### config.mk
export PLATFORM = asap7
export DESIGN_NAME = cpu_subsys_bus
export DESIGN_NICKNAME = d
export VERILOG_FILES = /design/src/rtl/cpu_subsys_pkg.sv /design/src/rtl/cpu_subsys_bus_decode.sv /design/src/rtl/cpu_subsys_bus.sv
export SDC_FILE = /design/constraint.sdc
export NUM_CORES = 1
export LEC_CHECK = 0
export CAP_MARGIN = 20
export CELL_PAD_IN_SITES_DETAIL_PLACEMENT = 1
export CELL_PAD_IN_SITES_GLOBAL_PLACEMENT = 1
export CORE_MARGIN = 1
export CORE_UTILIZATION = 47
export CORNER = WC
export CTS_CLUSTER_SIZE = 8
export DETAILED_ROUTE_END_ITERATION = 8
export DONT_BUFFER_PORTS = 1
export GPL_ROUTABILITY_DRIVEN = 1
export GPL_TIMING_DRIVEN = 0
export PLACE_DENSITY = 0.91
export RECOVER_POWER = 50
export SYNTH_ARGS = -nofsm -noshare
export SYNTH_HDL_FRONTEND = slang
export SYNTH_HIERARCHICAL = 1
export SYNTH_MINIMUM_KEEP_SIZE = 0
export SYNTH_SLANG_ARGS = --single-unit
### constraint.sdc
# times in ps, capacitances in fF
create_clock -name clk -period 595 [get_ports clk]
set_input_delay 89.25 -clock clk [delete_from_list [all_inputs] [get_ports clk]]
set_output_delay 89.25 -clock clk [all_outputs]
set_load 2 [all_outputs]
### src/rtl/cpu_subsys_pkg.sv
// Shared types and constants for the CPU native-bus interconnect:
// FSM state encoding, slave indices, address region nibbles and defaults.
package cpu_subsys_pkg;

  typedef enum logic [1:0] {
    IDLE   = 2'd0,
    ACTIVE = 2'd1,
    ERR    = 2'd2
  } bus_state_e;

  localparam int NUM_SLAVES = 4;
  localparam int CNT_W      = 16;

  localparam logic [1:0] SLV_ROM    = 2'd0;
  localparam logic [1:0] SLV_RAM    = 2'd1;
  localparam logic [1:0] SLV_PERIPH = 2'd2;
  localparam logic [1:0] SLV_SPARE  = 2'd3;

  localparam logic [3:0] REGION_ROM    = 4'h0;
  localparam logic [3:0] REGION_RAM    = 4'h1;
  localparam logic [3:0] REGION_PERIPH = 4'h2;
  localparam logic [3:0] REGION_SPARE  = 4'h3;

  localparam logic [31:0] DEFAULT_ERR_RDATA = 32'hBADB_0005;

  // One-hot slave request vector for a given slave index.
  function automatic logic [NUM_SLAVES-1:0] sel_onehot(input logic [1:0] sel);
    return 4'b0001 << sel;
  endfunction

endpackage

### src/rtl/cpu_subsys_bus_decode.sv
// Address decoder: maps the top address nibble to a slave index and flags
// unmapped regions and write attempts to the read-only boot ROM.
module cpu_subsys_bus_decode
  import cpu_subsys_pkg::*;
(
  input  logic [3:0] region,
  input  logic [3:0] wstrb,
  output logic [1:0] sel,
  output logic       hit,
  output logic       ro_violation
);

  // Region nibble to slave index; anything above the spare slave is unmapped.
  always_comb begin
    sel          = SLV_ROM;
    hit          = 1'b0;
    ro_violation = 1'b0;
    case (region)
      REGION_ROM: begin
        sel = SLV_ROM;
        hit = 1'b1;
      end
      REGION_RAM: begin
        sel = SLV_RAM;
        hit = 1'b1;
      end
      REGION_PERIPH: begin
        sel = SLV_PERIPH;
        hit = 1'b1;
      end
      REGION_SPARE: begin
        sel = SLV_SPARE;
        hit = 1'b1;
      end
      default: begin
        sel = SLV_ROM;
        hit = 1'b0;
      end
    endcase
    if (hit && (sel == SLV_ROM) && (wstrb != 4'b0000)) begin
      ro_violation = 1'b1;
    end else begin
      ro_violation = 1'b0;
    end
  end

endmodule

### src/rtl/cpu_subsys_bus.sv
// Single-master, four-slave interconnect on the CPU native memory bus with
// error termination (unmapped, ROM write, slave timeout) and a sticky error flag.
module cpu_subsys_bus
  import cpu_subsys_pkg::*;
#(
  parameter int unsigned TIMEOUT_CYCLES = 255,
  parameter logic [31:0] ERR_RDATA      = DEFAULT_ERR_RDATA
) (
  input  logic         clk,
  input  logic         rst_n,
  input  logic         m_mem_valid,
  output logic         m_mem_ready,
  input  logic [31:0]  m_mem_addr,
  input  logic [31:0]  m_mem_wdata,
  input  logic [3:0]   m_mem_wstrb,
  output logic [31:0]  m_mem_rdata,
  output logic [3:0]   s_mem_valid,
  input  logic [3:0]   s_mem_ready,
  output logic [31:0]  s_mem_addr,
  output logic [31:0]  s_mem_wdata,
  output logic [3:0]   s_mem_wstrb,
  input  logic [127:0] s_mem_rdata,
  output logic         bus_err,
  output logic [31:0]  bus_err_addr,
  input  logic         bus_err_clr
);

  localparam logic [CNT_W-1:0] TIMEOUT_LAST = 16'(TIMEOUT_CYCLES - 32'd1);
  localparam logic [CNT_W-1:0] CNT_MAX      = 16'hFFFF;

  bus_state_e       state_r;
  bus_state_e       state_s;
  logic [1:0]       sel_r;
  logic [1:0]       dec_sel_s;
  logic             dec_hit_s;
  logic             dec_ro_s;
  logic [CNT_W-1:0] cnt_r;
  logic [31:0]      slave_rdata_s;

  cpu_subsys_bus_decode u_decode (
    .region       (m_mem_addr[31:28]),
    .wstrb        (m_mem_wstrb),
    .sel          (dec_sel_s),
    .hit          (dec_hit_s),
    .ro_violation (dec_ro_s)
  );

  assign slave_rdata_s = s_mem_rdata[{sel_r, 5'd0} +: 32];

  // Next state plus the combinational request gate and response mux.
  // An abort (master drops valid) wins over a same-cycle slave ready.
  always_comb begin
    state_s     = state_r;
    m_mem_ready = 1'b0;
    m_mem_rdata = 32'h0000_0000;
    s_mem_valid = 4'b0000;
    case (state_r)
      IDLE: begin
        if (m_mem_valid) begin
          if (dec_hit_s && !dec_ro_s) begin
            state_s = ACTIVE;
          end else begin
            state_s = ERR;
          end
        end else begin
          state_s = IDLE;
        end
      end
      ACTIVE: begin
        if (!m_mem_valid) begin
          state_s = IDLE;
        end else begin
          s_mem_valid = sel_onehot(sel_r);
          if (s_mem_ready[sel_r]) begin
            m_mem_ready = 1'b1;
            m_mem_rdata = slave_rdata_s;
            state_s     = IDLE;
          end else if (cnt_r >= TIMEOUT_LAST) begin
            state_s = ERR;
          end else begin
            state_s = ACTIVE;
          end
        end
      end
      ERR: begin
        m_mem_ready = 1'b1;
        m_mem_rdata = ERR_RDATA;
        state_s     = IDLE;
      end
      default: begin
        state_s = IDLE;
      end
    endcase
  end

  // FSM state register.
  always_ff @(posedge clk or negedge rst_n) begin
    if (!rst_n) begin
      state_r <= IDLE;
    end else begin
      state_r <= state_s;
    end
  end

  // Request capture on acceptance; the slave-side bus is held stable afterwards.
  always_ff @(posedge clk or negedge rst_n) begin
    if (!rst_n) begin
      s_mem_addr  <= 32'h0000_0000;
      s_mem_wdata <= 32'h0000_0000;
      s_mem_wstrb <= 4'b0000;
      sel_r       <= SLV_ROM;
    end else if ((state_r == IDLE) && m_mem_valid) begin
      s_mem_addr  <= m_mem_addr;
      s_mem_wdata <= m_mem_wdata;
      s_mem_wstrb <= m_mem_wstrb;
      sel_r       <= dec_sel_s;
    end else begin
      s_mem_addr  <= s_mem_addr;
      s_mem_wdata <= s_mem_wdata;
      s_mem_wstrb <= s_mem_wstrb;
      sel_r       <= sel_r;
    end
  end

  // Saturating ACTIVE-cycle counter, cleared whenever ACTIVE is left.
  always_ff @(posedge clk or negedge rst_n) begin
    if (!rst_n) begin
      cnt_r <= 16'h0000;
    end else if ((state_r == ACTIVE) && (state_s == ACTIVE)) begin
      if (cnt_r != CNT_MAX) begin
        cnt_r <= cnt_r + 16'd1;
      end else begin
        cnt_r <= cnt_r;
      end
    end else begin
      cnt_r <= 16'h0000;
    end
  end

  // Sticky error flag; the address captures the first error since the last
  // clear, and a clear coinciding with a new error lets the new one through.
  always_ff @(posedge clk or negedge rst_n) begin
    if (!rst_n) begin
      bus_err      <= 1'b0;
      bus_err_addr <= 32'h0000_0000;
    end else if (state_r == ERR) begin
      bus_err <= 1'b1;
      if (!bus_err || bus_err_clr) begin
        bus_err_addr <= s_mem_addr;
      end else begin
        bus_err_addr <= bus_err_addr;
      end
    end else if (bus_err_clr) begin
      bus_err      <= 1'b0;
      bus_err_addr <= bus_err_addr;
    end else begin
      bus_err      <= bus_err;
      bus_err_addr <= bus_err_addr;
    end
  end

endmodule

==> impl_metrics.py, run 1 <==
metrics = {
    "route": {
        "first_pass_iters": 4,
        "drt_iter0_drc": 216,
        "via_count": 7903,
        "vias_per_cell": 7.15,
        "totalWireLength_um": 3140,
        "post_drt_wl_per_cell_um": 2.84,
        "drtAntennaViolNets": 0,
        "drcViolationCount": 0,
    },
    "setup_path": {
        "reg2reg_to": "s_mem_wstrb[1]",
        "cp-endpoint": "m_mem_rdata[25]",
        "end_kind": "output port",
        "critical_path_class": "reg2out",
        "r2r_slack_ps": 153,
        "arrival_ps": 495,
        "crit_path_cell_trace": "BUFx6f, BUFx6f, BUFx6f, AND2x2, AO21x1, AO222x2, AO21x2",
        "critPathMaxFanout": 10,
        "critPathMostFrequentCell": "BUFx6f",
        "required_ps": 506,
        "critPathMaxStageDelay_ps": 92,
        "r2r-start": "state_r[0]",
        "startpoint": "sel_r[0]",
        "worst_setup_path_start_kind": "register",
        "r2r_cells": 6,
        "slowest_stage": "DFFASRHQNx1",
    },
    "finish": {
        "finalNetCount": 1195,
        "stdcell_count": 1105,
        "drive_gt1_share_pct": 40.9,
        "final_common_cell": "BUFx2",
        "num-fill-cells": 1454,
        "final_core_util_pct": 61.0,
        "most-common-layout-cells": "BUFx2 (183), AO21x1 (132), DFFASRHQNx1 (113), TIEHIx1 (113), INVx1 (107)",
        "syn_to_final_growth_pct": 26.5,
        "final_area_um2": 117,
        "diodes": 0,
    },
    "clocking": {
        "clk_pin_slew_ps": 21,
        "cts_buffer_depth": 2,
        "htree_levels": 4,
        "cts_buffers": 17,
        "clk_latency_ps": 123,
        "cts_sinks": 113,
        "cts_tree": "built",
        "cts_root_buf": "BUFx4",
    },
    "worst_hold_path": {
        "min_path_type": "in2reg",
        "hold_depth": 3,
    },
    "die": {
        "rows": 51,
        "coreArea_um2": 193,
        "die_area_um2": 258,
        "pin_count": 342,
        "die_x_um": 16.1,
        "start_util_pct": 48.2,
        "die_y_um": 16.1,
    },
    "outcome": {
        "violations": "max-capacitance violations, max-slew violations",
        "status": "complete, but fails checks",
    },
    "yosys": {
        "synth_fa_ha_area_share_pct": 0,
        "yosys_warnings": 33,
        "syn_avg_cell_area_um2": 0.130,
        "synthCells": 713,
        "syn-cell-area_um2": 92.8,
        "ys_ff_latch": 113,
        "synth_seq_area_share_pct": 46.1,
        "synthTopCellsByArea": "DFFASRHQNx1 (46%), AO21x1 (13%), NOR2x1 (6.9%), AND2x2 (6.0%), INVx1 (5.1%)",
        "synth_comb_area_leader": "compound AO/OA/AOI/OAI gates",
        "synth_simple_gate_area_share_pct": 20.8,
        "ys_types": 25,
        "synth_compound_area_share_pct": 22.1,
        "synth_top_area_share_pct": 46.1,
        "synthXorXnorAreaFrac_pct": 0.346,
        "synth_area_leader_cell": "DFFASRHQNx1",
    },
    "timing": {
        "slew_viol_final": 114,
        "fin_skew_ps": 8.66,
        "tightest_slew_ps": 781,
        "period_minus_slack_ps": 585,
        "finalSetupViolCount": 0,
        "setup_tns_ps": 0,
        "setup_slack_ps": 10.3,
        "slew_headroom_pct": -144,
        "rsz0062_at_grt": "true",
        "period_share_pct": 98.3,
        "hold_viol": 0,
        "timing.fmax_mhz": 1710,
    },
    "place": {
        "globalplace.congestion": 0.581,
        "place_ws_ps": 83.3,
        "dpl.cell_count": 927,
        "hpwl_um": 2030,
        "portBuffers": 0,
        "placed_area_um2": 101,
    },
    "global_route": {
        "overflow": 0,
        "grt_usage_pct": 14.5,
        "grt_pass1_vias": 7604,
        "grt_first_pass_wirelength_um": 4650,
        "grt_max_degree": 114,
    },
    "job": {
        "cap_violations": 1,
    },
    "power_and_ir_drop": {
        "p_leak_uw": 1.20,
        "max-vdd-ir-drop_mv": 1.94,
        "power_density_nw_per_um2": 5510,
    },
}
-- Yosys cell counts --
master       count
OR4x1            3
AND2x2          64
AND3x2           1
OA21x2          34
DFFASRHQNx1    113
BUFx2           41
AO222x2         13
INVx2            1
OR2x2           24
OAI21x1          1
AO22x1           1
NOR2x2           1
AND3x1           6
OR3x1            3
TIEHIx1          1
NOR3x2           1
AO21x1         134
INVx1          108
XOR2x2           2
BUFx4f           1
OA211x2         23
NAND2x1         41
BUFx3           22
NOR2x1          73
AO32x1           1
-- where the power goes --
group,total (uW),switching [uW],internal (uW),leakage [uW]
Sequential,230,27.4,203,0.268
Combinational,211,115,95.2,0.829
Clock,205,80.4,124,0.103
-- per-layer routing --
metal	global-route usage, %	routed length (um)	share of wire, %	vias up
M1	-	-	-	2706
M2	30.0	983	31	4175
M3	29.0	1470	47	837
M4	7.73	503	16	181
M5	4.52	179	5.7	2
M6	0	0	0	2
M7	0	0	0	-
-- flip-flops by register name, indices dropped and copies added (netlist names) --
register,count
bus_err_addr,32
s_mem_addr,32
s_mem_wdata,32
cnt_r,8
s_mem_wstrb,4
sel_r,2
state_r,2
bus_err,1
-- logic make-up (layout without fill, tap and decap cells) --
logic type	count (synthesis)	after routing
XOR/XNOR	2	2
AND/OR/NAND/NOR	217	217
buffers and inverters	173	351
other	1	113
flip-flops	113	113
AO/OA/AOI/OAI	207	207
-- per-stage QoR --
stage	total power [uW]	hold slack, ps
2_1_floorplan	378	61.0
3_3_place_gp	399	63.5
3_5_place_dp	402	63.2
4_1_cts	633	0.346
5_1_grt	664	1.29
6_report	647	4.53
-- worst min-delay path by stage --
stage / end / startpoint / slack, ps
detailed placement: s_mem_addr[25] / rst_n / 63
floorplan: bus_err / rst_n / 61
CTS: s_mem_wstrb[3] / m_mem_wstrb[3] / 0.3
global placement: s_mem_addr[25] / rst_n / 64
global route: state_r[1] / m_mem_addr[31] / 1
finish: state_r[1] / m_mem_addr[31] / 5
-- critical path: cells and delay by family, from the launching register on --
kind / cells / cell delay [ps]
AO/OA/AOI/OAI: 3 / 141
buffers and inverters: 3 / 104
flip-flops: 1 / 92
AND/OR/NAND/NOR: 1 / 32
-- layout make-up --
class	count	area (um2)	area share, %
Buffer	64	5.35	4.56
Clock buffer	22	4.33	3.69
Clock inverter	9	1.05	0.894
Inverter	109	4.80	4.09
Multi-Input combinational cell	426	40.3	34.4
Sequential cell	113	42.8	36.5
Tap cell	102	2.97	2.53
Tie cell	113	4.94	4.21
Timing Repair Buffer	147	10.8	9.19
-- what timing repair did --
| action | CTS | global route |
|---|---|---|
| setup buffers | 2 | 5 |
| hold buffers | 135 | 5 |
| hold endpoints to repair | 182 | 5 |
| pin swaps | 1 | 3 |
| setup endpoints to repair | 33 | 31 |
Power figures use the tool's default switching activity.
==> inputs of run 2 (changes only) <==
Settings changed: CORE_UTILIZATION 47 to 51, HOLD_SLACK_MARGIN from default to 5.0, PLACE_DENSITY 0.91 to 0.95.
Clock period 595 ps to 690 ps, I/O delays scaled along.
==> impl_metrics.py, run 2 (same netlist as run 1, synthesis figures left out) <==
metrics = {
    "timing": {
        "slew_headroom_pct": -139,
        "period_minus_slack_ps": 652,
        "setup_slack_ps": 38.3,
        "fin_skew_ps": 7.14,
        "period_share_pct": 94.5,
        "tightest_slew_ps": 763,
        "whs_ps": 11.6,
        "slew_viol_final": 114,
        "setup_tns_ps": 0,
        "hold_viol": 0,
        "rsz0062_at_grt": "false",
        "timing.fmax_mhz": 1530,
        "finalSetupViolCount": 0,
    },
    "setup_path": {
        "slowest_stage": "DFFASRHQNx1",
        "critPathMaxStageDelay_ps": 112,
        "crit_path_cell_trace": "INVx1, OA211x2, NOR3x2, BUFx3, OA211x2, BUFx3",
        "required_ps": 587,
        "critPathMaxFanout": 10,
        "startpoint": "sel_r[1]",
        "end_kind": "output port",
        "critical_path_class": "reg2out",
        "arrival_ps": 548,
        "worst_setup_path_start_kind": "register",
        "r2r-start": "state_r[0]",
    },
    "job": {
        "cap_violations": 1,
    },
    "global_route": {
        "grt_usage_pct": 15.1,
        "grt_first_pass_wirelength_um": 4450,
        "grt_max_degree": 114,
        "overflow": 0,
        "grt_pass1_vias": 7372,
    },
    "die": {
        "start_util_pct": 52.2,
        "coreArea_um2": 178,
        "rows": 49,
        "pin_count": 342,
        "die_y_um": 15.5,
        "die_x_um": 15.5,
        "die_area_um2": 240,
    },
    "place": {
        "globalplace.congestion": 0.619,
        "dpl.cell_count": 923,
        "placed_area_um2": 101,
        "hpwl_um": 2100,
        "portBuffers": 0,
        "place_ws_ps": 173,
    },
    "power_and_ir_drop": {
        "switchingPower_uw": 183,
        "p_leak_uw": 1.10,
        "sequentialPowerShare_pct": 36.3,
        "p_int_uw": 364,
        "combPwrFrac_pct": 29.5,
        "max-vdd-ir-drop_mv": 1.65,
        "clockPowerShare_pct": 34.2,
        "power_density_nw_per_um2": 4920,
        "power.share.switching_pct": 33.3,
    },
    "finish": {
        "final_area_um2": 111,
        "diodes": 0,
        "finalNetCount": 1120,
        "stdcell_count": 1027,
        "multi_input_area_um2": 40.1,
        "top_regs": "bus_err_addr x32, s_mem_addr x32, s_mem_wdata x32",
        "num-fill-cells": 1390,
        "final_common_cell": "AO21x1",
        "regArea_um2": 42.8,
        "syn_to_final_growth_pct": 20.0,
        "most-common-layout-cells": "AO21x1 (134), BUFx2 (114), DFFASRHQNx1 (113), TIEHIx1 (113), INVx1 (108)",
        "drive_gt1_share_pct": 35.7,
    },
    "clocking": {
        "cts_buffers": 17,
        "cts_tree": "built",
        "cts_sinks": 113,
        "cts_buffer_depth": 2,
        "cts_root_buf": "BUFx4",
        "post-cts-setup-buffer-count": 0,
        "htree_levels": 4,
        "holdBufCountCts": 70,
        "clk_latency_ps": 122,
        "clk_pin_slew_ps": 22,
    },
    "route": {
        "vias_per_cell": 7.42,
        "drcViolationCount": 0,
        "via_count": 7623,
        "totalWireLength_um": 3040,
        "drt_iter0_drc": 243,
        "post_drt_wl_per_cell_um": 2.96,
        "drtAntennaViolNets": 0,
        "first_pass_iters": 4,
    },
    "worst_hold_path": {
        "min_path_type": "in2reg",
        "hp-start": "m_mem_addr[16]",
    },
    "outcome": {
        "violations": "max-capacitance violations, max-slew violations",
        "status": "complete, but fails checks",
    },
}
## run 2: cell count changes in the layout (fill, tap and decap cells not counted), sizes merged
cell / before / now
BUF: 233 / 163
CKINVDC: 1 / 0
INV: 117 / 114
## run 2: area by class of cell
cell class / count / area share [%]
repair buffers: 72 / 4.71
clock buffers: 27 / 4.63
plain buffers: 64 / 4.52
multi-input cells: 426 / 36.0
clock inverters: 5 / 0.366
tie cells: 113 / 4.44
inverters: 109 / 4.29
flip-flops and latches: 113 / 38.5
well taps: 98 / 2.57
## run 2: per-layer routing
layer,part of all wire (%),global-route usage (%),wire [um],up-vias
M2,29,29.0,871,3945
M6,0.033,0,1,0
M1,-,-,-,2558
M5,9.9,8.27,301,2
M7,0,0,0,-
M4,16,8.49,486,262
M3,45,29.1,1380,856
## run 2: power groups by stage
stage	registers (uW)	logic [uW]	clock network [uW]
after floorplan	195	131	0
after global placement	197	146	0
after detailed placement	199	149	0
after CTS	197	159	187
after global routing	200	169	194
final	199	162	187
## run 2: path summary, 6_finish.rpt
check | endpoint | slack (ps) | cells past startpoint
max | m_mem_rdata[10] | 38 | 6
min | s_mem_addr[16] | 12 | 2
max reg2reg | bus_err_addr[15] | 276 | 5
min reg2reg | cnt_r[6] | 103 | 2
max in group asynchronous | bus_err_addr[19] | 367 | 1
min in group asynchronous | s_mem_wdata[8] | 166 | 1
## run 2: worst max-delay path, delay by kind of cell (launching register included)
family                 cells  cell delay, ps
AND/OR/NAND/NOR            1              35
buffers and inverters      3             149
AO/OA/AOI/OAI              2             128
flip-flops                 1             112
## run 2: metrics by stage
step / total power (uW) / utilization (%)
after floorplan: 326 / -
after global placement: 344 / 56.5
after detailed placement: 347 / 56.5
after CTS: 543 / 62.6
after global routing: 563 / 62.6
final: 548 / 62.6
